==> config.mk <==
export PLATFORM = ihp-sg13g2
export DESIGN_NAME = axi_lite_master_engine
export DESIGN_NICKNAME = d
export VERILOG_FILES = /design/src/rtl/axi_lite_pkg.sv /design/src/rtl/axi_lite_timeout_ctr.sv /design/src/rtl/axi_lite_master_engine.sv
export SDC_FILE = /design/constraint.sdc
export NUM_CORES = 1
export LEC_CHECK = 0
export BUFFER_PORTS_ARGS = -buffer_cell sg13g2_buf_4
export CAP_MARGIN = 20
export CORE_MARGIN = 20
export CORE_UTILIZATION = 45
export DETAILED_ROUTE_END_ITERATION = 16
export PLACE_DENSITY_LB_ADDON = 0.05
export SYNTH_ARGS = -nofsm -noshare
export SYNTH_HDL_FRONTEND = slang
export SYNTH_HIERARCHICAL = 1
export SYNTH_SLANG_ARGS = --single-unit
==> constraint.sdc <==
create_clock -name s3_axi_aclk -period 1.7 [get_ports s3_axi_aclk]
set_input_delay 0.17 -clock s3_axi_aclk [delete_from_list [all_inputs] [get_ports s3_axi_aclk]]
set_output_delay 0.17 -clock s3_axi_aclk [all_outputs]
set_load 0.02 [all_outputs]
==> src/rtl/axi_lite_pkg.sv <==
// rtl/axi_lite_pkg.sv - shared response codes, engine states and strobe-width helper
package axi_lite_pkg;

    typedef enum logic [1:0] {
        RESP_OKAY   = 2'b00,
        RESP_EXOKAY = 2'b01,
        RESP_SLVERR = 2'b10,
        RESP_DECERR = 2'b11
    } axi_resp_e;

    typedef enum logic [2:0] {
        ST_IDLE,
        ST_WR_AD,
        ST_WR_B,
        ST_RD_A,
        ST_RD_D,
        ST_RSP
    } state_e;

    function automatic int strb_width(input int data_width);
        return data_width / 8;
    endfunction

endpackage

==> src/rtl/axi_lite_timeout_ctr.sv <==
// rtl/axi_lite_timeout_ctr.sv - per-state wait counter; expired on the last allowed cycle
module axi_lite_timeout_ctr #(
    parameter int TIMEOUT_CYCLES = 256
) (
    input  logic clk,
    input  logic rst_n,
    input  logic clear,
    input  logic enable,
    output logic expired
);

    generate
        if (TIMEOUT_CYCLES == 0) begin : g_bypass
            logic unused_inputs;
            assign unused_inputs = ^{clk, rst_n, clear, enable};
            assign expired       = 1'b0;
        end else begin : g_ctr
            localparam int W = (TIMEOUT_CYCLES > 1) ? $clog2(TIMEOUT_CYCLES) : 1;
            localparam logic [W-1:0] LAST = W'(TIMEOUT_CYCLES - 1);

            logic [W-1:0] cnt;

            always_ff @(posedge clk or negedge rst_n) begin
                if (!rst_n) begin
                    cnt <= '0;
                end else if (clear) begin
                    cnt <= '0;
                end else if (enable && !expired) begin
                    cnt <= cnt + 1'b1;
                end
            end

            assign expired = enable && (cnt == LAST);
        end
    endgenerate

endmodule

==> src/rtl/axi_lite_master_engine.sv <==
// rtl/axi_lite_master_engine.sv - command/response port to single AXI4-Lite transactions
// One transaction outstanding; stalled slaves are aborted to a SLVERR/timeout response.
module axi_lite_master_engine
    import axi_lite_pkg::*;
#(
    parameter int DATA_WIDTH     = 32,
    parameter int ADDR_WIDTH     = 8,
    parameter int RESP_WIDTH     = 3,
    parameter int TIMEOUT_CYCLES = 256
) (
    input  logic                                s3_axi_aclk,
    input  logic                                s3_axi_aresetn,

    input  logic                                cmd_valid,
    output logic                                cmd_ready,
    input  logic                                cmd_write,
    input  logic [ADDR_WIDTH-1:0]               cmd_addr,
    input  logic [DATA_WIDTH-1:0]               cmd_wdata,
    input  logic [strb_width(DATA_WIDTH)-1:0]   cmd_wstrb,

    output logic                                rsp_valid,
    input  logic                                rsp_ready,
    output logic [DATA_WIDTH-1:0]               rsp_rdata,
    output logic [RESP_WIDTH-1:0]               rsp_resp,
    output logic                                rsp_timeout,
    output logic                                busy,

    output logic [ADDR_WIDTH-1:0]               m3_axi_awaddr,
    output logic                                m3_axi_awvalid,
    input  logic                                m3_axi_awready,
    output logic [DATA_WIDTH-1:0]               m3_axi_wdata,
    output logic [strb_width(DATA_WIDTH)-1:0]   m3_axi_wstrb,
    output logic                                m3_axi_wvalid,
    input  logic                                m3_axi_wready,
    input  logic [RESP_WIDTH-1:0]               m3_axi_bresp,
    input  logic                                m3_axi_bvalid,
    output logic                                m3_axi_bready,
    output logic [ADDR_WIDTH-1:0]               m3_axi_araddr,
    output logic                                m3_axi_arvalid,
    input  logic                                m3_axi_arready,
    input  logic [DATA_WIDTH-1:0]               m3_axi_rdata,
    input  logic [RESP_WIDTH-1:0]               m3_axi_rresp,
    input  logic                                m3_axi_rvalid,
    output logic                                m3_axi_rready
);

    localparam int STRB_WIDTH = strb_width(DATA_WIDTH);

    function automatic logic [RESP_WIDTH-1:0] resp_field(input logic [1:0] code);
        resp_field      = '0;
        resp_field[1:0] = code;
    endfunction

    state_e                  state;
    logic [ADDR_WIDTH-1:0]   addr_q;
    logic [DATA_WIDTH-1:0]   wdata_q;
    logic [STRB_WIDTH-1:0]   wstrb_q;

    logic aw_hs, w_hs, ar_hs, b_hs, r_hs, ad_done;
    logic completing, tmo_en, tmo_clr, tmo_expired, abort;
    logic unused_resp_bits;

    assign aw_hs   = m3_axi_awvalid & m3_axi_awready;
    assign w_hs    = m3_axi_wvalid  & m3_axi_wready;
    assign ar_hs   = m3_axi_arvalid & m3_axi_arready;
    assign b_hs    = m3_axi_bvalid  & m3_axi_bready;
    assign r_hs    = m3_axi_rvalid  & m3_axi_rready;
    // Each write channel is done once its valid has already dropped or handshakes now.
    assign ad_done = (!m3_axi_awvalid | m3_axi_awready) & (!m3_axi_wvalid | m3_axi_wready);

    assign completing = ((state == ST_WR_AD) & ad_done) |
                        ((state == ST_WR_B)  & b_hs)    |
                        ((state == ST_RD_A)  & ar_hs)   |
                        ((state == ST_RD_D)  & r_hs);
    assign tmo_en  = (state == ST_WR_AD) | (state == ST_WR_B) |
                     (state == ST_RD_A)  | (state == ST_RD_D);
    assign tmo_clr = !tmo_en | completing;
    assign abort   = tmo_expired & !completing;

    assign unused_resp_bits = ^{m3_axi_bresp, m3_axi_rresp};

    axi_lite_timeout_ctr #(
        .TIMEOUT_CYCLES (TIMEOUT_CYCLES)
    ) u_timeout (
        .clk     (s3_axi_aclk),
        .rst_n   (s3_axi_aresetn),
        .clear   (tmo_clr),
        .enable  (tmo_en),
        .expired (tmo_expired)
    );

    assign cmd_ready     = (state == ST_IDLE);
    assign busy          = (state != ST_IDLE);
    assign m3_axi_awaddr = addr_q;
    assign m3_axi_araddr = addr_q;
    assign m3_axi_wdata  = wdata_q;
    assign m3_axi_wstrb  = wstrb_q;

    always_ff @(posedge s3_axi_aclk or negedge s3_axi_aresetn) begin
        if (!s3_axi_aresetn) begin
            state          <= ST_IDLE;
            addr_q         <= '0;
            wdata_q        <= '0;
            wstrb_q        <= '0;
            m3_axi_awvalid <= 1'b0;
            m3_axi_wvalid  <= 1'b0;
            m3_axi_bready  <= 1'b0;
            m3_axi_arvalid <= 1'b0;
            m3_axi_rready  <= 1'b0;
            rsp_valid      <= 1'b0;
            rsp_rdata      <= '0;
            rsp_resp       <= '0;
            rsp_timeout    <= 1'b0;
        end else if (abort) begin
            m3_axi_awvalid <= 1'b0;
            m3_axi_wvalid  <= 1'b0;
            m3_axi_bready  <= 1'b0;
            m3_axi_arvalid <= 1'b0;
            m3_axi_rready  <= 1'b0;
            rsp_valid      <= 1'b1;
            rsp_timeout    <= 1'b1;
            rsp_resp       <= resp_field(RESP_SLVERR);
            rsp_rdata      <= '0;
            state          <= ST_RSP;
        end else begin
            case (state)
                ST_IDLE: begin
                    if (cmd_valid) begin
                        addr_q  <= cmd_addr;
                        wdata_q <= cmd_wdata;
                        wstrb_q <= cmd_wstrb;
                        if (cmd_write) begin
                            m3_axi_awvalid <= 1'b1;
                            m3_axi_wvalid  <= 1'b1;
                            state          <= ST_WR_AD;
                        end else begin
                            m3_axi_arvalid <= 1'b1;
                            state          <= ST_RD_A;
                        end
                    end
                end
                ST_WR_AD: begin
                    if (aw_hs) m3_axi_awvalid <= 1'b0;
                    if (w_hs)  m3_axi_wvalid  <= 1'b0;
                    if (ad_done) begin
                        m3_axi_bready <= 1'b1;
                        state         <= ST_WR_B;
                    end
                end
                ST_WR_B: begin
                    if (b_hs) begin
                        m3_axi_bready <= 1'b0;
                        rsp_resp      <= resp_field(m3_axi_bresp[1:0]);
                        rsp_rdata     <= '0;
                        rsp_timeout   <= 1'b0;
                        rsp_valid     <= 1'b1;
                        state         <= ST_RSP;
                    end
                end
                ST_RD_A: begin
                    if (ar_hs) begin
                        m3_axi_arvalid <= 1'b0;
                        m3_axi_rready  <= 1'b1;
                        state          <= ST_RD_D;
                    end
                end
                ST_RD_D: begin
                    if (r_hs) begin
                        m3_axi_rready <= 1'b0;
                        rsp_rdata     <= m3_axi_rdata;
                        rsp_resp      <= resp_field(m3_axi_rresp[1:0]);
                        rsp_timeout   <= 1'b0;
                        rsp_valid     <= 1'b1;
                        state         <= ST_RSP;
                    end
                end
                ST_RSP: begin
                    if (rsp_ready) begin
                        rsp_valid   <= 1'b0;
                        rsp_timeout <= 1'b0;
                        state       <= ST_IDLE;
                    end
                end
                default: state <= ST_IDLE;
            endcase
        end
    end

endmodule

==> ihp-sg13g2_excerpts/config.mk <==
# From ihp-sg13g2/config.mk (excerpt)
# A value set with ?= is a default, which the design's own settings replace.
export DONT_USE_CELLS += \
sg13g2_lgcp_1 \
sg13g2_sighold \
sg13g2_slgcp_1 \
sg13g2_dfrbp_2
export CORE_MARGIN ?= 17.5
export PLACE_DENSITY ?= 0.65
export MIN_ROUTING_LAYER    ?= Metal2
export MAX_ROUTING_LAYER    ?= Metal5
==> ihp-sg13g2_excerpts/tech.lef <==
# From ihp-sg13g2/lef/sg13g2_tech.lef (excerpt)
LAYER Metal2
  TYPE ROUTING ;
  DIRECTION VERTICAL ;
  PITCH 0.48 ;
  WIDTH 0.20 ;
END Metal2
LAYER Metal3
  TYPE ROUTING ;
  DIRECTION HORIZONTAL ;
  PITCH 0.42 ;
  WIDTH 0.20 ;
END Metal3
LAYER Metal4
  TYPE ROUTING ;
  DIRECTION VERTICAL ;
  PITCH 0.48 ;
  WIDTH 0.20 ;
END Metal4
LAYER Metal5
  TYPE ROUTING ;
  DIRECTION HORIZONTAL ;
  PITCH 0.42 ;
  WIDTH 0.20 ;
END Metal5
# From ihp-sg13g2/lef/sg13g2_stdcell.lef (excerpt)
SITE CoreSite
  CLASS CORE ;
  SIZE 0.48 BY 3.78 ;
END CoreSite
==> ihp-sg13g2_excerpts/setRC.tcl <==
# From ihp-sg13g2/setRC.tcl (excerpt)
# kohm/um and pF/um, for estimates until the routed wires are extracted.
set_layer_rc -layer Metal2 -resistance 2.53519E-03 -capacitance 1.69121E-04
set_layer_rc -layer Metal3 -resistance 1.54329E-03 -capacitance 1.82832E-04
set_layer_rc -layer Metal4 -resistance 6.31424E-04 -capacitance 1.66454E-04
set_layer_rc -layer Metal5 -resistance 6.84051E-04 -capacitance 8.57431E-05
set_wire_rc -signal -resistance 2.07259E-03 -capacitance 1.73072E-04
set_wire_rc -clock -resistance 2.48603E-03 -capacitance 1.44812E-04
==> ihp-sg13g2_excerpts/cells.lib <==
/* Excerpt of the cell library that the flow read, with its values unchanged. Cells: for some kinds
   of gate, the type with the most instances after synthesis of the first run. It also covers part
   of the worst setup path after layout of the first run. Some of that path's arcs have their delay
   table, with only the index points near the path's slews and loads. Where several tables fit an
   arc's edges, the slowest sets its delay; tables that set no delay on this path are left out.
   Everything else is left out. */
/* ihp-sg13g2/lib/sg13g2_stdcell_typ_1p20V_25C.lib */
library (sg13g2_stdcell_typ_1p20V_25C) {
  delay_model : table_lookup;
  capacitive_load_unit (1,pf);
  leakage_power_unit : "1pW";
  time_unit : "1ns";
  voltage_unit : "1V";
  input_threshold_pct_fall : 50;
  input_threshold_pct_rise : 50;
  nom_temperature : 25;
  nom_voltage : 1.2;
  output_threshold_pct_fall : 50;
  output_threshold_pct_rise : 50;
  slew_lower_threshold_pct_fall : 20;
  slew_lower_threshold_pct_rise : 20;
  slew_upper_threshold_pct_fall : 80;
  slew_upper_threshold_pct_rise : 80;
  operating_conditions (sg13g2_stdcell_typ_1p20V_25C) {
    process : 1;
    temperature : 25;
    voltage : 1.2;
  }
  lu_table_template (TIMING_DELAY_7x7ds1) {
    variable_1 : input_net_transition;
    variable_2 : total_output_net_capacitance;
  }
  cell (sg13g2_a21oi_1) {
    area : 9.072;
    cell_leakage_power : 114.477;
    pin (Y) {
      direction : "output";
      function : "!((A1*A2)+B1)";
      timing () {
        related_pin : "B1";
        timing_sense : negative_unate;
        timing_type : combinational;
        when : "(A1 * !A2)";
        cell_rise (TIMING_DELAY_7x7ds1) {
          index_1 ("0.0186, 0.0966");
          index_2 ("0.001, 0.0234, 0.039");
          values ( \
            "0.0442518, 0.177882, 0.26846", \
            "0.0714742, 0.213119, 0.303945" \
          );
        }
      }
    }
    pin (A1) {
      direction : "input";
      capacitance : 0.00301392;
    }
    pin (A2) {
      direction : "input";
      capacitance : 0.00304949;
    }
    pin (B1) {
      direction : "input";
      capacitance : 0.00287829;
    }
  }
  cell (sg13g2_buf_1) {
    area : 7.2576;
    cell_leakage_power : 110.317;
    pin (X) {
      direction : "output";
      function : "A";
    }
    pin (A) {
      direction : "input";
      capacitance : 0.00226339;
    }
  }
  cell (sg13g2_buf_2) {
    area : 9.072;
    pin (X) {
      direction : "output";
      function : "A";
      timing () {
        related_pin : "A";
        timing_sense : positive_unate;
        timing_type : combinational;
        cell_fall (TIMING_DELAY_7x7ds1) {
          index_1 ("0.0186, 0.0966, 0.174");
          index_2 ("0.001, 0.0468");
          values ( \
            "0.0610477, 0.122568", \
            "0.0973287, 0.160149", \
            "0.121182, 0.185907" \
          );
        }
      }
    }
    pin (A) {
      direction : "input";
      capacitance : 0.00261926;
    }
  }
  cell (sg13g2_dfrbpq_1) {
    area : 48.9888;
    cell_leakage_power : 510.516;
    pin (Q) {
      direction : "output";
      function : "IQ";
      timing () {
        related_pin : "CLK";
        timing_sense : non_unate;
        timing_type : rising_edge;
        cell_fall (TIMING_DELAY_7x7ds1) {
          index_1 ("0.0186, 0.0966, 0.174");
          index_2 ("0.001, 0.0234");
          values ( \
            "0.154285, 0.209118", \
            "0.191894, 0.246853", \
            "0.217177, 0.272107" \
          );
        }
      }
    }
    pin (CLK) {
      direction : "input";
      capacitance : 0.00276968;
    }
    pin (D) {
      direction : "input";
      capacitance : 0.00141962;
    }
    pin (RESET_B) {
      direction : "input";
      capacitance : 0.00508666;
    }
    ff (IQ,IQN) {
      clear : "RESET_B'";
      clocked_on : "CLK";
      next_state : "D";
    }
  }
  cell (sg13g2_mux2_1) {
    area : 18.144;
    cell_leakage_power : 246.339;
    pin (X) {
      direction : "output";
      function : "(!S*A0)+(S*A1)";
    }
    pin (A0) {
      direction : "input";
      capacitance : 0.00278055;
    }
    pin (A1) {
      direction : "input";
      capacitance : 0.00288461;
    }
    pin (S) {
      direction : "input";
      capacitance : 0.00505031;
    }
  }
  cell (sg13g2_nand3_1) {
    area : 9.072;
    cell_leakage_power : 87.1848;
    pin (Y) {
      direction : "output";
      function : "!(A*B*C)";
    }
    pin (A) {
      direction : "input";
      capacitance : 0.00287977;
    }
    pin (B) {
      direction : "input";
      capacitance : 0.00300949;
    }
    pin (C) {
      direction : "input";
      capacitance : 0.00297917;
    }
  }
  cell (sg13g2_nand4_1) {
    area : 10.8864;
    pin (Y) {
      direction : "output";
      function : "!(A*B*C*D)";
      timing () {
        related_pin : "D";
        timing_sense : negative_unate;
        timing_type : combinational;
        cell_fall (TIMING_DELAY_7x7ds1) {
          index_1 ("0.174, 0.3294");
          index_2 ("0.001, 0.0234");
          values ( \
            "0.1265, 0.313436", \
            "0.15249, 0.354015" \
          );
        }
      }
    }
    pin (A) {
      direction : "input";
      capacitance : 0.00287103;
    }
    pin (B) {
      direction : "input";
      capacitance : 0.00301034;
    }
    pin (C) {
      direction : "input";
      capacitance : 0.00302907;
    }
    pin (D) {
      direction : "input";
      capacitance : 0.00299934;
    }
  }
}
* The excerpt's cells in the synthesized netlist of the first run *
instances and area
  cell                           count  area of all instances (um^2)
  dfrbpq_1                       96     4702.9
  a21oi_1                        48     435.5
  mux2_1                         45     816.5
  nand3_1                        42     381.0
  nand4_1                        39     424.6
  buf_1                          24     174.2
  buf_2                          4      36.3
  types not in the excerpt (23)  96     1106.8
  total                          394    8077.7

* Worst setup path after layout of the first run, arc by arc *
Extracted parasitics: loads include the wires, and delays are computed at the effective capacitance, not at the whole load.

launch
  kind = register to register
  launch clock arrival = 0.3311 ns

arcs
  cell      arc     edges       wire delay to the input (ns)  slew at the input (ns)  fanout  load capacitance (pF)  arc delay (ns)  output arrival (ns)
  dfrbpq_1  CLK->Q  rise->fall  0.0000                        0.0362                  2       0.0102                 0.1854          0.5164
  buf_1     A->X    fall->fall  0.0001                        0.0400                  5       0.0212                 0.1116          0.6281
  buf_1     A->X    fall->fall  0.0002                        0.0738                  6       0.0293                 0.1451          0.7735
  nor2_1    A->Y    fall->rise  0.0002                        0.0966                  4       0.0206                 0.1863          0.9599
  nand4_1   D->Y    rise->fall  0.0003                        0.1860                  3       0.0135                 0.2332          1.1934
  and4_1    D->X    fall->fall  0.0002                        0.1823                  6       0.0482                 0.2636          1.4571
  buf_8     A->X    fall->fall  0.0006                        0.1558                  8       0.0479                 0.1359          1.5936
  buf_2     A->X    fall->fall  0.0012                        0.0370                  5       0.0239                 0.1003          1.6951
  a21oi_1   B1->Y   fall->rise  0.0004                        0.0486                  1       0.0031                 0.0676          1.7632

at the end point
  arrival time = 1.7632 ns
  data required time = 1.9066 ns
  setup slack = 0.1434 ns

==> results of run 1 <==
==> power by group through the flow <==
stage / sequential, W / combinational, W / clock, W
floorplan: 0.00456 / 0.000970 / 0
global placement: 0.00430 / 0.00240 / 0
detailed placement: 0.00431 / 0.00244 / 0
CTS: 0.00428 / 0.00245 / 0.00129
global route: 0.00434 / 0.00264 / 0.00136
finish: 0.00428 / 0.00247 / 0.00125
==> layer usage <==
layer   vias to the layer above  wire (um)  track usage [%]
Metal3                       53       8432            13.41
Metal2                     1793      11190            22.17
Metal4                        0        333                0
Metal1                     2026          -                -
Metal5                        -          0                0
==> sequential cells by signal, summed over array words and instances (netlist names), 2 cells and up <==
signal and flops:
rsp_rdata 32, m3_axi_wdata 32, rsp_resp 2, state 3, m3_axi_araddr 8, u_timeout/g_ctr.cnt 8, m3_axi_wstrb 4
==> stage by stage <==
| step | cells | hold WS, ps | TNS [ps] | instance area [um^2] | total power [W] |
|---|---|---|---|---|---|
| 2_1_floorplan | 394 | 267.0 | -468.9 | 8080 | 0.005533 |
| 3_3_place_gp | 599 | 285.6 | 0 | 10780 | 0.006703 |
| 3_5_place_dp | 599 | 287.5 | 0 | 10780 | 0.006751 |
| 4_1_cts | 618 | 0.03816 | 0 | 11200 | 0.008021 |
| 5_1_grt | 652 | 0.6736 | 0 | 11750 | 0.008344 |
| 6_report | 652 | 18.50 | 0 | 11750 | 0.007999 |
==> cell usage in the layout (no fill, tap or decap), drive strengths merged <==
cell type / netlist / layout
and4: 4 / 4
nor2: 6 / 6
o21ai: 10 / 10
tielo: 1 / 1
a221oi: 4 / 4
and2: 5 / 5
a21o: 1 / 1
mux2: 45 / 45
dfrbpq: 96 / 96
a21oi: 49 / 49
nor4: 1 / 1
nor3: 11 / 11
nand3b: 3 / 3
nand2: 13 / 13
nand4: 39 / 39
buf: 44 / 267
inv: 5 / 5
nor2b: 4 / 4
nand2b: 5 / 5
and3: 5 / 5
nand3: 42 / 42
dlygate4sd3: 0 / 35
xnor2: 1 / 1
==> final timing paths <==
| path | from | endpoint | slack, ps | depth (start not counted) |
|---|---|---|---|---|
| hold reg to reg | rsp_rdata[15]$_DFFE_PN0P_ | rsp_rdata[15]$_DFFE_PN0P_ | 300 | 2 |
| setup / recovery | state[1]$_DFFE_PN0P_ | rsp_rdata[11]$_DFFE_PN0P_ | 140 | 8 |
| min in group asynchronous | s3_axi_aresetn | m3_axi_wdata[23]$_DFFE_PN0P_ | 70 | 1 |
| hold / removal | m3_axi_rdata[19] | rsp_rdata[19]$_DFFE_PN0P_ | 20 | 3 |
| setup reg to reg | state[1]$_DFFE_PN0P_ | rsp_rdata[11]$_DFFE_PN0P_ | 140 | 8 |
| max in group asynchronous | s3_axi_aresetn | rsp_rdata[20]$_DFFE_PN0P_ | 1080 | 3 |
==> cell type report <==
cell class / count / area (um^2) / share of cell area (%)
Sequential cell: 96 / 4703 / 40.03
Timing Repair Buffer: 285 / 3812 / 32.45
Multi-Input combinational cell: 248 / 2807 / 23.89
Clock buffer: 17 / 391.9 / 3.336
Inverter: 5 / 27.22 / 0.2317
Tie cell: 1 / 7.258 / 0.06178
==> logic make-up (layout without fill, tap and decap cells) <==
family / Yosys count / in the layout
buffers and inverters: 49 / 307
AOI/OAI and AO/OA: 64 / 64
other: 1 / 1
DFF: 96 / 96
xor gates and xnor gates: 1 / 1
and+or+nand+nor: 138 / 138
muxes: 45 / 45
==> critical path: cells and delay by family, from the launching register on <==
| kind | cells | cell delay (ps) |
|---|---|---|
| AND/OR/NAND/NOR | 3 | 680 |
| flip-flops | 1 | 190 |
| AO/OA/AOI/OAI | 1 | 70 |
| buffers and inverters | 4 | 500 |
==> synthesized netlist by cell type <==
cell	count	area, um^2
dfrbpq_1	96	4703
nand2b_1	5	45.36
nand3b_1	3	38.10
nor3_2	1	16.33
tielo	1	7.258
nand4_1	39	424.6
and3_1	4	50.80
buf_4	6	87.09
and2_1	4	36.29
a21o_1	1	12.70
nor2_1	5	36.29
and3_2	1	12.70
a21oi_2	1	14.52
buf_1	24	174.2
o21ai_1	10	90.72
nor3_1	10	90.72
buf_2	4	36.29
buf_8	10	235.9
xnor2_1	1	14.52
a21oi_1	48	435.5
mux2_1	45	816.5
inv_1	5	27.22
nand3_1	42	381.0
nor4_2	1	21.77
and4_1	4	58.06
nor2b_1	4	36.29
a221oi_1	4	58.06
nor2_2	1	10.89
and2_2	1	10.89
nand2_1	13	94.35
==> what timing repair did <==
| item | 4_1_cts | 5_1_grt |
|---|---|---|
| setup endpoints to repair | 0 | 21 |
| hold buffers | 2 | 33 |
| endpoints found under the hold margin | 2 | 33 |
| setup buffers | 0 | 1 |
| resized for setup | 0 | 0 |
==> impl_metrics.env, run 1 <==
export IMPL_hold_viol=0
export IMPL_die_w_um=174.0
export IMPL_grt_pass1_vias=4035
export IMPL_synth_seq_cells=96
export IMPL_rsz0062_at_grt="false"
export IMPL_finalMaxSlewViolations=0
export IMPL_cts_buffers=17
export IMPL_post_place_ws_ps=88.73
export IMPL_fillers=785
export IMPL_start_kind="flip-flop"
export IMPL_peakVddDrop_uv=6393
export IMPL_drt_iter0_drc=167
export IMPL_core_area_um2=17150
export IMPL_end_kind="flip-flop"
export IMPL_synth_xor_area_share_pct=0.1797
export IMPL_power_frac_clock_pct=15.6
export IMPL_power_leakage_nw=448.4
export IMPL_path_cells="buf_1, buf_1, nor2_1, nand4_1, and4_1, buf_8, buf_2, a21oi_1"
export IMPL_gp_congestion=0.5924
export IMPL_nWellTaps=0
export IMPL_cpMostUsedCell="buf_1"
export IMPL_crit_arrival_ps=1760
export IMPL_syn_to_final_growth_pct=45.44
export IMPL_relSlewSlack_pct=84.62
export IMPL_yosys_mux_area_fraction_pct=10.11
export IMPL_share_seq_of_total_power_pct=53.5
export IMPL_skew_ps=3.760
export IMPL_timing_fmax_mhz=642.4
export IMPL_postSynthCellCount=394
export IMPL_hp_class="in2reg"
export IMPL_ios=188
export IMPL_grt_overflow=0
export IMPL_nNetsFinal=746
export IMPL_fp_row_count=34
export IMPL_fin_ws_ps=143.4
export IMPL_grt_use_total_pct=8.646
export IMPL_clkSlewWorstSetupHoldPaths_ps=40
export IMPL_dr_pass1_iters=4
export IMPL_die_height_um=174.0
export IMPL_h_tree_depth=4
export IMPL_final_util_pct=68.50
export IMPL_seq_area_frac_synth_pct=58.22
export IMPL_fanout_violations=1
export IMPL_cts_sinks=96
export IMPL_drc=0
export IMPL_drv_cap=0
export IMPL_finalWirelength_um=19960
export IMPL_tightest_slew_ps=385.6
export IMPL_cp_max_fo=8
export IMPL_setup_viol=0
export IMPL_critPathKind="reg2reg"
export IMPL_yosys_area_share_simple_pct=16.89
export IMPL_power_density_nw_per_um2=680.8
export IMPL_yosysUniqueCellTypes=30
export IMPL_insertion_delay_ps=330
export IMPL_synth_comb_area_leader="simple AND/OR/NAND/NOR gates"
export IMPL_portBuffers=184
export IMPL_clock_path_buffers=2
export IMPL_syn_area_per_cell_um2=20.50
export IMPL_violations="max-fanout violations"
export IMPL_wl_per_cell_um=30.61
export IMPL_fin_crit_sh_pct=91.56
export IMPL_cp_slowest_stage_delay_ps=260
export IMPL_netSwitchingFraction_pct=25.00
export IMPL_power_switching_w=0.002000
export IMPL_vias=3872
export IMPL_p_int_w=0.005999
export IMPL_initial_utilization_pct=47.10
export IMPL_netlist_area_um2=8078
export IMPL_cts_tree="done"
export IMPL_drive_gt1_share_pct=34.05
export IMPL_diodes=0
export IMPL_synth_compound_area_share_pct=7.570
export IMPL_ant_nets=0
export IMPL_pwr_share_comb_pct=30.9
export IMPL_status="finished with violations"
export IMPL_viasPerCell=5.939
export IMPL_synth_warning_count=4
export IMPL_grt_max_degree=17
export IMPL_grt_pass1_wl_um=29590
export IMPL_min_period_ps=1557
export IMPL_synth_nets=486
export IMPL_dp_hpwl_um=16040
export IMPL_critPathSlowestCell="and4_1"
export IMPL_antenna_found_initial=0
export IMPL_die_area_um2=30270
export IMPL_root_buffer="buf_4"
export IMPL_critPathRequiredTime_ps=1910
Power figures use the tool's default switching activity.
==> run 2, diff against run 1 <==
--- a/config.mk
+++ b/config.mk
@@ -11,6 +11,7 @@
 export CORE_UTILIZATION = 45
 export DETAILED_ROUTE_END_ITERATION = 16
 export PLACE_DENSITY_LB_ADDON = 0.05
+export SETUP_SLACK_MARGIN = 0.4
 export SYNTH_ARGS = -nofsm -noshare
 export SYNTH_HDL_FRONTEND = slang
 export SYNTH_HIERARCHICAL = 1
==> impl_metrics.env, run 2 (synthesized netlist as in run 1, its figures left out) <==
export IMPL_status="finished with violations"
export IMPL_violations="max-fanout violations"
export IMPL_cts_buffers=17
export IMPL_fp_row_count=34
export IMPL_drt_iter0_drc=196
export IMPL_critPathRequiredTime_ps=1920
export IMPL_portBuffers=184
export IMPL_power_total_w=0.008360
export IMPL_tightest_slew_ps=245.9
export IMPL_power_leakage_nw=413.6
export IMPL_ant_nets=0
export IMPL_timing_fmax_mhz=744.8
export IMPL_die_w_um=174.0
export IMPL_power_density_nw_per_um2=658.3
export IMPL_min_period_ps=1343
export IMPL_peakVddDrop_uv=8170
export IMPL_grt_max_degree=17
export IMPL_h_tree_depth=4
export IMPL_clkSlewWorstSetupHoldPaths_ps=40
export IMPL_fillers=699
export IMPL_start_kind="flip-flop"
export IMPL_hp_class="in2reg"
export IMPL_fin_crit_sh_pct=78.98
export IMPL_clock_path_buffers=2
export IMPL_syn_to_final_growth_pct=57.21
export IMPL_mostFrequentLayoutCells="buf_4 (188), dfrbpq_1 (94), buf_1 (59), mux2_1 (45), nand3_1 (42)"
export IMPL_die_height_um=174.0
export IMPL_critPathKind="reg2reg"
export IMPL_seq_area_um2=4707
export IMPL_drive_gt1_share_pct=42.16
export IMPL_grt_overflow=0
export IMPL_cp_max_fo=8
export IMPL_cts_sinks=96
export IMPL_end_kind="flip-flop"
export IMPL_skew_ps=4.007
export IMPL_crit_arrival_ps=1570
export IMPL_dr_pass1_iters=5
export IMPL_relSlewSlack_pct=90.19
export IMPL_diodes=0
export IMPL_grt_pass1_vias=4184
export IMPL_layout_commonest_cell="buf_4"
export IMPL_drv_cap=0
export IMPL_critPathBufInv=3
export IMPL_rsz0062_at_grt="true"
export IMPL_setup_tns_ps=0
export IMPL_initial_utilization_pct=47.10
export IMPL_viasPerCell=5.771
export IMPL_nWellTaps=0
export IMPL_fanout_violations=1
export IMPL_setup_viol=0
export IMPL_multi_input_area_um2=3019
export IMPL_insertion_delay_ps=340
export IMPL_drc=0
export IMPL_vias=4011
export IMPL_ios=188
export IMPL_wl_per_cell_um=30.09
export IMPL_finalMaxSlewViolations=0
export IMPL_finalWirelength_um=20910
export IMPL_core_area_um2=17150
export IMPL_grt_pass1_wl_um=30510
export IMPL_critPathSlowestCell="dfrbpq_2"
export IMPL_path_delay_family="simple AND/OR/NAND/NOR gates"
export IMPL_path_cells="nor2_2, xnor2_1, and4_1, and3_1, nand3b_1, buf_4, buf_8, buf_2, mux2_1"
export IMPL_gp_congestion=0.6063
export IMPL_cp_slowest_stage_delay_ps=190
export IMPL_grt_use_total_pct=8.982
export IMPL_die_area_um2=30270
export IMPL_hold_viol=0
export IMPL_dp_hpwl_um=16140
export IMPL_root_buffer="buf_4"
export IMPL_nNetsFinal=774
export IMPL_antenna_found_initial=0
export IMPL_cts_tree="done"
## run 2: cell types whose count changed in the layout (fill, tap and decap cells not counted), sizes merged
cell | previous run | this run
dlygate4sd3 | 35 | 40
buf | 267 | 305
## run 2: where the power goes
group,internal (W),switching (W)
sequential,0.00399,0.000308
combinational,0.00145,0.00122
clock,0.000809,0.000581
total,0.00625,0.00211
## run 2: cell type report
class | count | share of cell area (%)
Tie cell | 1 | 0.05715
Inverter | 5 | 0.2143
Timing Repair Buffer | 313 | 34.95
Clock buffer | 32 | 3.943
Multi-Input combinational cell | 248 | 23.77
Sequential cell | 96 | 37.06
## run 2: final timing paths
| kind | from | end | slack, ps | cells after the start |
|---|---|---|---|---|
| max | state[0]$_DFFE_PN0P_ | m3_axi_wdata[4]$_DFFE_PN0P_ | 360 | 9 |
| min | m3_axi_rdata[9] | rsp_rdata[9]$_DFFE_PN0P_ | 20 | 3 |
| max reg2reg | state[0]$_DFFE_PN0P_ | m3_axi_wdata[4]$_DFFE_PN0P_ | 360 | 9 |
| min reg2reg | rsp_rdata[20]$_DFFE_PN0P_ | rsp_rdata[20]$_DFFE_PN0P_ | 300 | 2 |
| max in group asynchronous | s3_axi_aresetn | rsp_rdata[7]$_DFFE_PN0P_ | 1080 | 3 |
| min in group asynchronous | s3_axi_aresetn | m3_axi_wdata[10]$_DFFE_PN0P_ | 40 | 1 |
## run 2: per-layer routing
| layer | part of all wire [%] | GRT usage (%) | wire length [um] |
|---|---|---|---|
| Metal5 | 0 | 0 | 0 |
| Metal4 | 1.2 | 0.07436 | 259 |
| Metal3 | 41 | 13.37 | 8659 |
| Metal2 | 57 | 23.71 | 11990 |
## run 2: tightest hold or removal path, cell delays in order
cell	delay, ps
buf_4	60
nand4_1	50
a21oi_2	50
## run 2: stage by stage
step	instances	cell area (um^2)	setup WS (ps)	util [%]	hold WS (ps)
finish	695	12700	357.3	74.05	18.40
global placement	601	11020	165.9	64.25	293.6
global route	695	12700	270.3	74.05	-9.553
CTS	648	11920	355.8	69.53	0.1005
floorplan	394	8582	90.96	-	267.0
detailed placement	601	11020	139.9	64.25	294.3
## run 2: what timing repair did
item	in CTS	in global routing
pin swaps	4	3
endpoints found under the setup margin	88	90
gates resized for setup	33	18
hold buffers	0	40
hold endpoints to repair	0	40
setup buffers	15	7
==> run 3, diff against run 2 <==
--- a/config.mk
+++ b/config.mk
@@ -8,7 +8,7 @@
 export BUFFER_PORTS_ARGS = -buffer_cell sg13g2_buf_4
 export CAP_MARGIN = 20
 export CORE_MARGIN = 20
-export CORE_UTILIZATION = 45
+export CORE_UTILIZATION = 50
 export DETAILED_ROUTE_END_ITERATION = 16
 export PLACE_DENSITY_LB_ADDON = 0.05
 export SETUP_SLACK_MARGIN = 0.4
==> constraint.sdc (replaced) <==
create_clock -name s3_axi_aclk -period 1.4 [get_ports s3_axi_aclk]
set_input_delay 0.14 -clock s3_axi_aclk [delete_from_list [all_inputs] [get_ports s3_axi_aclk]]
set_output_delay 0.14 -clock s3_axi_aclk [all_outputs]
set_load 0.02 [all_outputs]
==> impl_metrics.env, run 3 (synthesized netlist as in run 1, its figures left out) <==
export IMPL_status="finished with violations"
export IMPL_violations="max-fanout violations, negative setup slack"
export IMPL_wl_metal3_um=10610
export IMPL_layout_commonest_cell="buf_4"
export IMPL_grt_max_degree=17
export IMPL_portBuffers=184
export IMPL_nWellTaps=0
export IMPL_die_area_um2=27920
export IMPL_timing_fmax_mhz=687.5
export IMPL_min_period_ps=1455
export IMPL_cts_tree="done"
export IMPL_rrSetupSlack_ps=-50
export IMPL_highest_layer="Metal5"
export IMPL_wl_per_cell_um=36.93
export IMPL_r2r_start="state[1]$_DFFE_PN0P_"
export IMPL_start_kind="flip-flop"
export IMPL_post_place_ws_ps=-29.98
export IMPL_crit_arrival_ps=1670
export IMPL_min_to="m3_axi_awvalid$_DFFE_PN0P_"
export IMPL_fillers=339
export IMPL_rsz0062_at_grt="true"
export IMPL_cp_slowest_stage_delay_ps=220
export IMPL_power_total_w=0.01081
export IMPL_holdWs_ps=18.97
export IMPL_tightest_slew_ps=264.9
export IMPL_viasPerCell=6.507
export IMPL_metal2Wirelength_um=15750
export IMPL_vias=4958
export IMPL_cp_max_fo=7
export IMPL_metal4_length_um=1742
export IMPL_grt_overflow=0
export IMPL_ant_nets=0
export IMPL_drive_gt1_share_pct=39.11
export IMPL_drc=0
export IMPL_insertion_delay_ps=340
export IMPL_core_area_um2=15330
export IMPL_setup_viol=64
export IMPL_grt_pass1_vias=4828
export IMPL_die_w_um=167.1
export IMPL_clkSlewWorstSetupHoldPaths_ps=40
export IMPL_dr_pass1_iters=4
export IMPL_drv_cap=0
export IMPL_cts_sinks=96
export IMPL_fanout_violations=1
export IMPL_ios=188
export IMPL_setup_tns_ps=-1399
export IMPL_fin_crit_sh_pct=103.9
export IMPL_gp_congestion=0.5844
export IMPL_crit_start="state[1]$_DFFE_PN0P_"
export IMPL_reg2regPathDepth=9
export IMPL_mostFrequentLayoutCells="buf_4 (190), dfrbpq_1 (94), buf_1 (89), dlygate4sd3_1 (77), mux2_1 (45)"
export IMPL_nNetsFinal=841
export IMPL_finalMaxSlewViolations=0
export IMPL_path_cells="nor2_2, xnor2_1, and4_1, and3_1, buf_2, and4_2, buf_16, buf_1, a21oi_2"
export IMPL_syn_to_final_growth_pct=73.43
export IMPL_diodes=0
export IMPL_min_path_cells=3
export IMPL_worstReg2RegEnd="rsp_rdata[9]$_DFFE_PN0P_"
export IMPL_grt_pass1_wl_um=37550
export IMPL_hold_viol=0
export IMPL_antenna_found_initial=0
export IMPL_final_util_pct=91.39
export IMPL_power_density_nw_per_um2=771.5
export IMPL_holdCritStartpoint="cmd_write"
export IMPL_root_buffer="buf_4"
export IMPL_skew_ps=7.700
export IMPL_critPathBufInv=3
export IMPL_peakVddDrop_uv=20220
export IMPL_critPathKind="reg2reg"
export IMPL_clock_path_buffers=2
export IMPL_die_height_um=167.1
export IMPL_power_leakage_nw=275.3
export IMPL_drt_iter0_drc=399
export IMPL_grt_use_total_pct=11.91
export IMPL_path_delay_family="simple AND/OR/NAND/NOR gates"
export IMPL_cts_buffers=17
export IMPL_h_tree_depth=4
export IMPL_relSlewSlack_pct=89.43
export IMPL_fp_row_count=32
export IMPL_critPathSlowestCell="and4_2"
export IMPL_fin_ws_ps=-54.56
export IMPL_critPathRequiredTime_ps=1620
export IMPL_end_kind="flip-flop"
export IMPL_dp_hpwl_um=16360
export IMPL_initial_utilization_pct=52.70
export IMPL_finalWirelength_um=28140
export IMPL_hp_class="in2reg"
## run 3: worst max path at each step
stage                     cells after the start  slack, ps                            to
after global routing                          9       -110      rsp_rdata[9]$_DFFE_PN0P_
after floorplan                              12       -200  m3_axi_araddr[0]$_DFFE_PN0P_
final                                         9        -50      rsp_rdata[9]$_DFFE_PN0P_
after detailed placement                      7        -30   m3_axi_wdata[4]$_DFFE_PN0P_
after global placement                        7          7   m3_axi_wdata[3]$_DFFE_PN0P_
after CTS                                     9        100  m3_axi_wdata[30]$_DFFE_PN0P_
## run 3: layout make-up
cell class | count | area, um^2 | share of cell area (%)
tie | 1 | 7.258 | 0.05181
sequential | 96 | 4707 | 33.60
inverter | 5 | 29.03 | 0.2072
multi-input combinational | 248 | 3037 | 21.68
clock buffer | 32 | 500.8 | 3.575
timing repair buffer | 380 | 5728 | 40.89
## run 3: repair_timing
item	in CTS	in global routing
gates resized for setup	44	20
endpoints found under the hold margin	74	3
setup buffers	34	3
pin swaps	8	5
hold buffers	74	3
setup endpoints to repair	98	98
## run 3: layer usage
layer,vias to the layer above,track usage [%]
Metal1,2233,-
Metal2,2442,33.28
Metal3,279,16.17
Metal4,4,0.3047
Metal5,-,0
## run 3: worst register-to-register path, stage by stage (launching register included)
cell	delay, ps
dfrbpq_2	190
nor2_2	100
xnor2_1	160
and4_1	190
and3_1	140
buf_2	80
and4_2	220
buf_16	120
buf_1	100
a21oi_2	40
## run 3: through the flow
step	cells	area (um^2)
2_1_floorplan	394	8617
3_3_place_gp	616	11250
3_5_place_dp	616	11250
4_1_cts	756	13670
5_1_grt	762	14010
6_report	762	14010
## run 3: report_power, final
| group | internal [W] | total (W) | switching, W |
|---|---|---|---|
| clock | 0.000983 | 0.00174 | 0.000754 |
| combinational | 0.00206 | 0.00379 | 0.00174 |
| sequential | 0.00484 | 0.00528 | 0.000437 |
| total | 0.00788 | 0.0108 | 0.00293 |
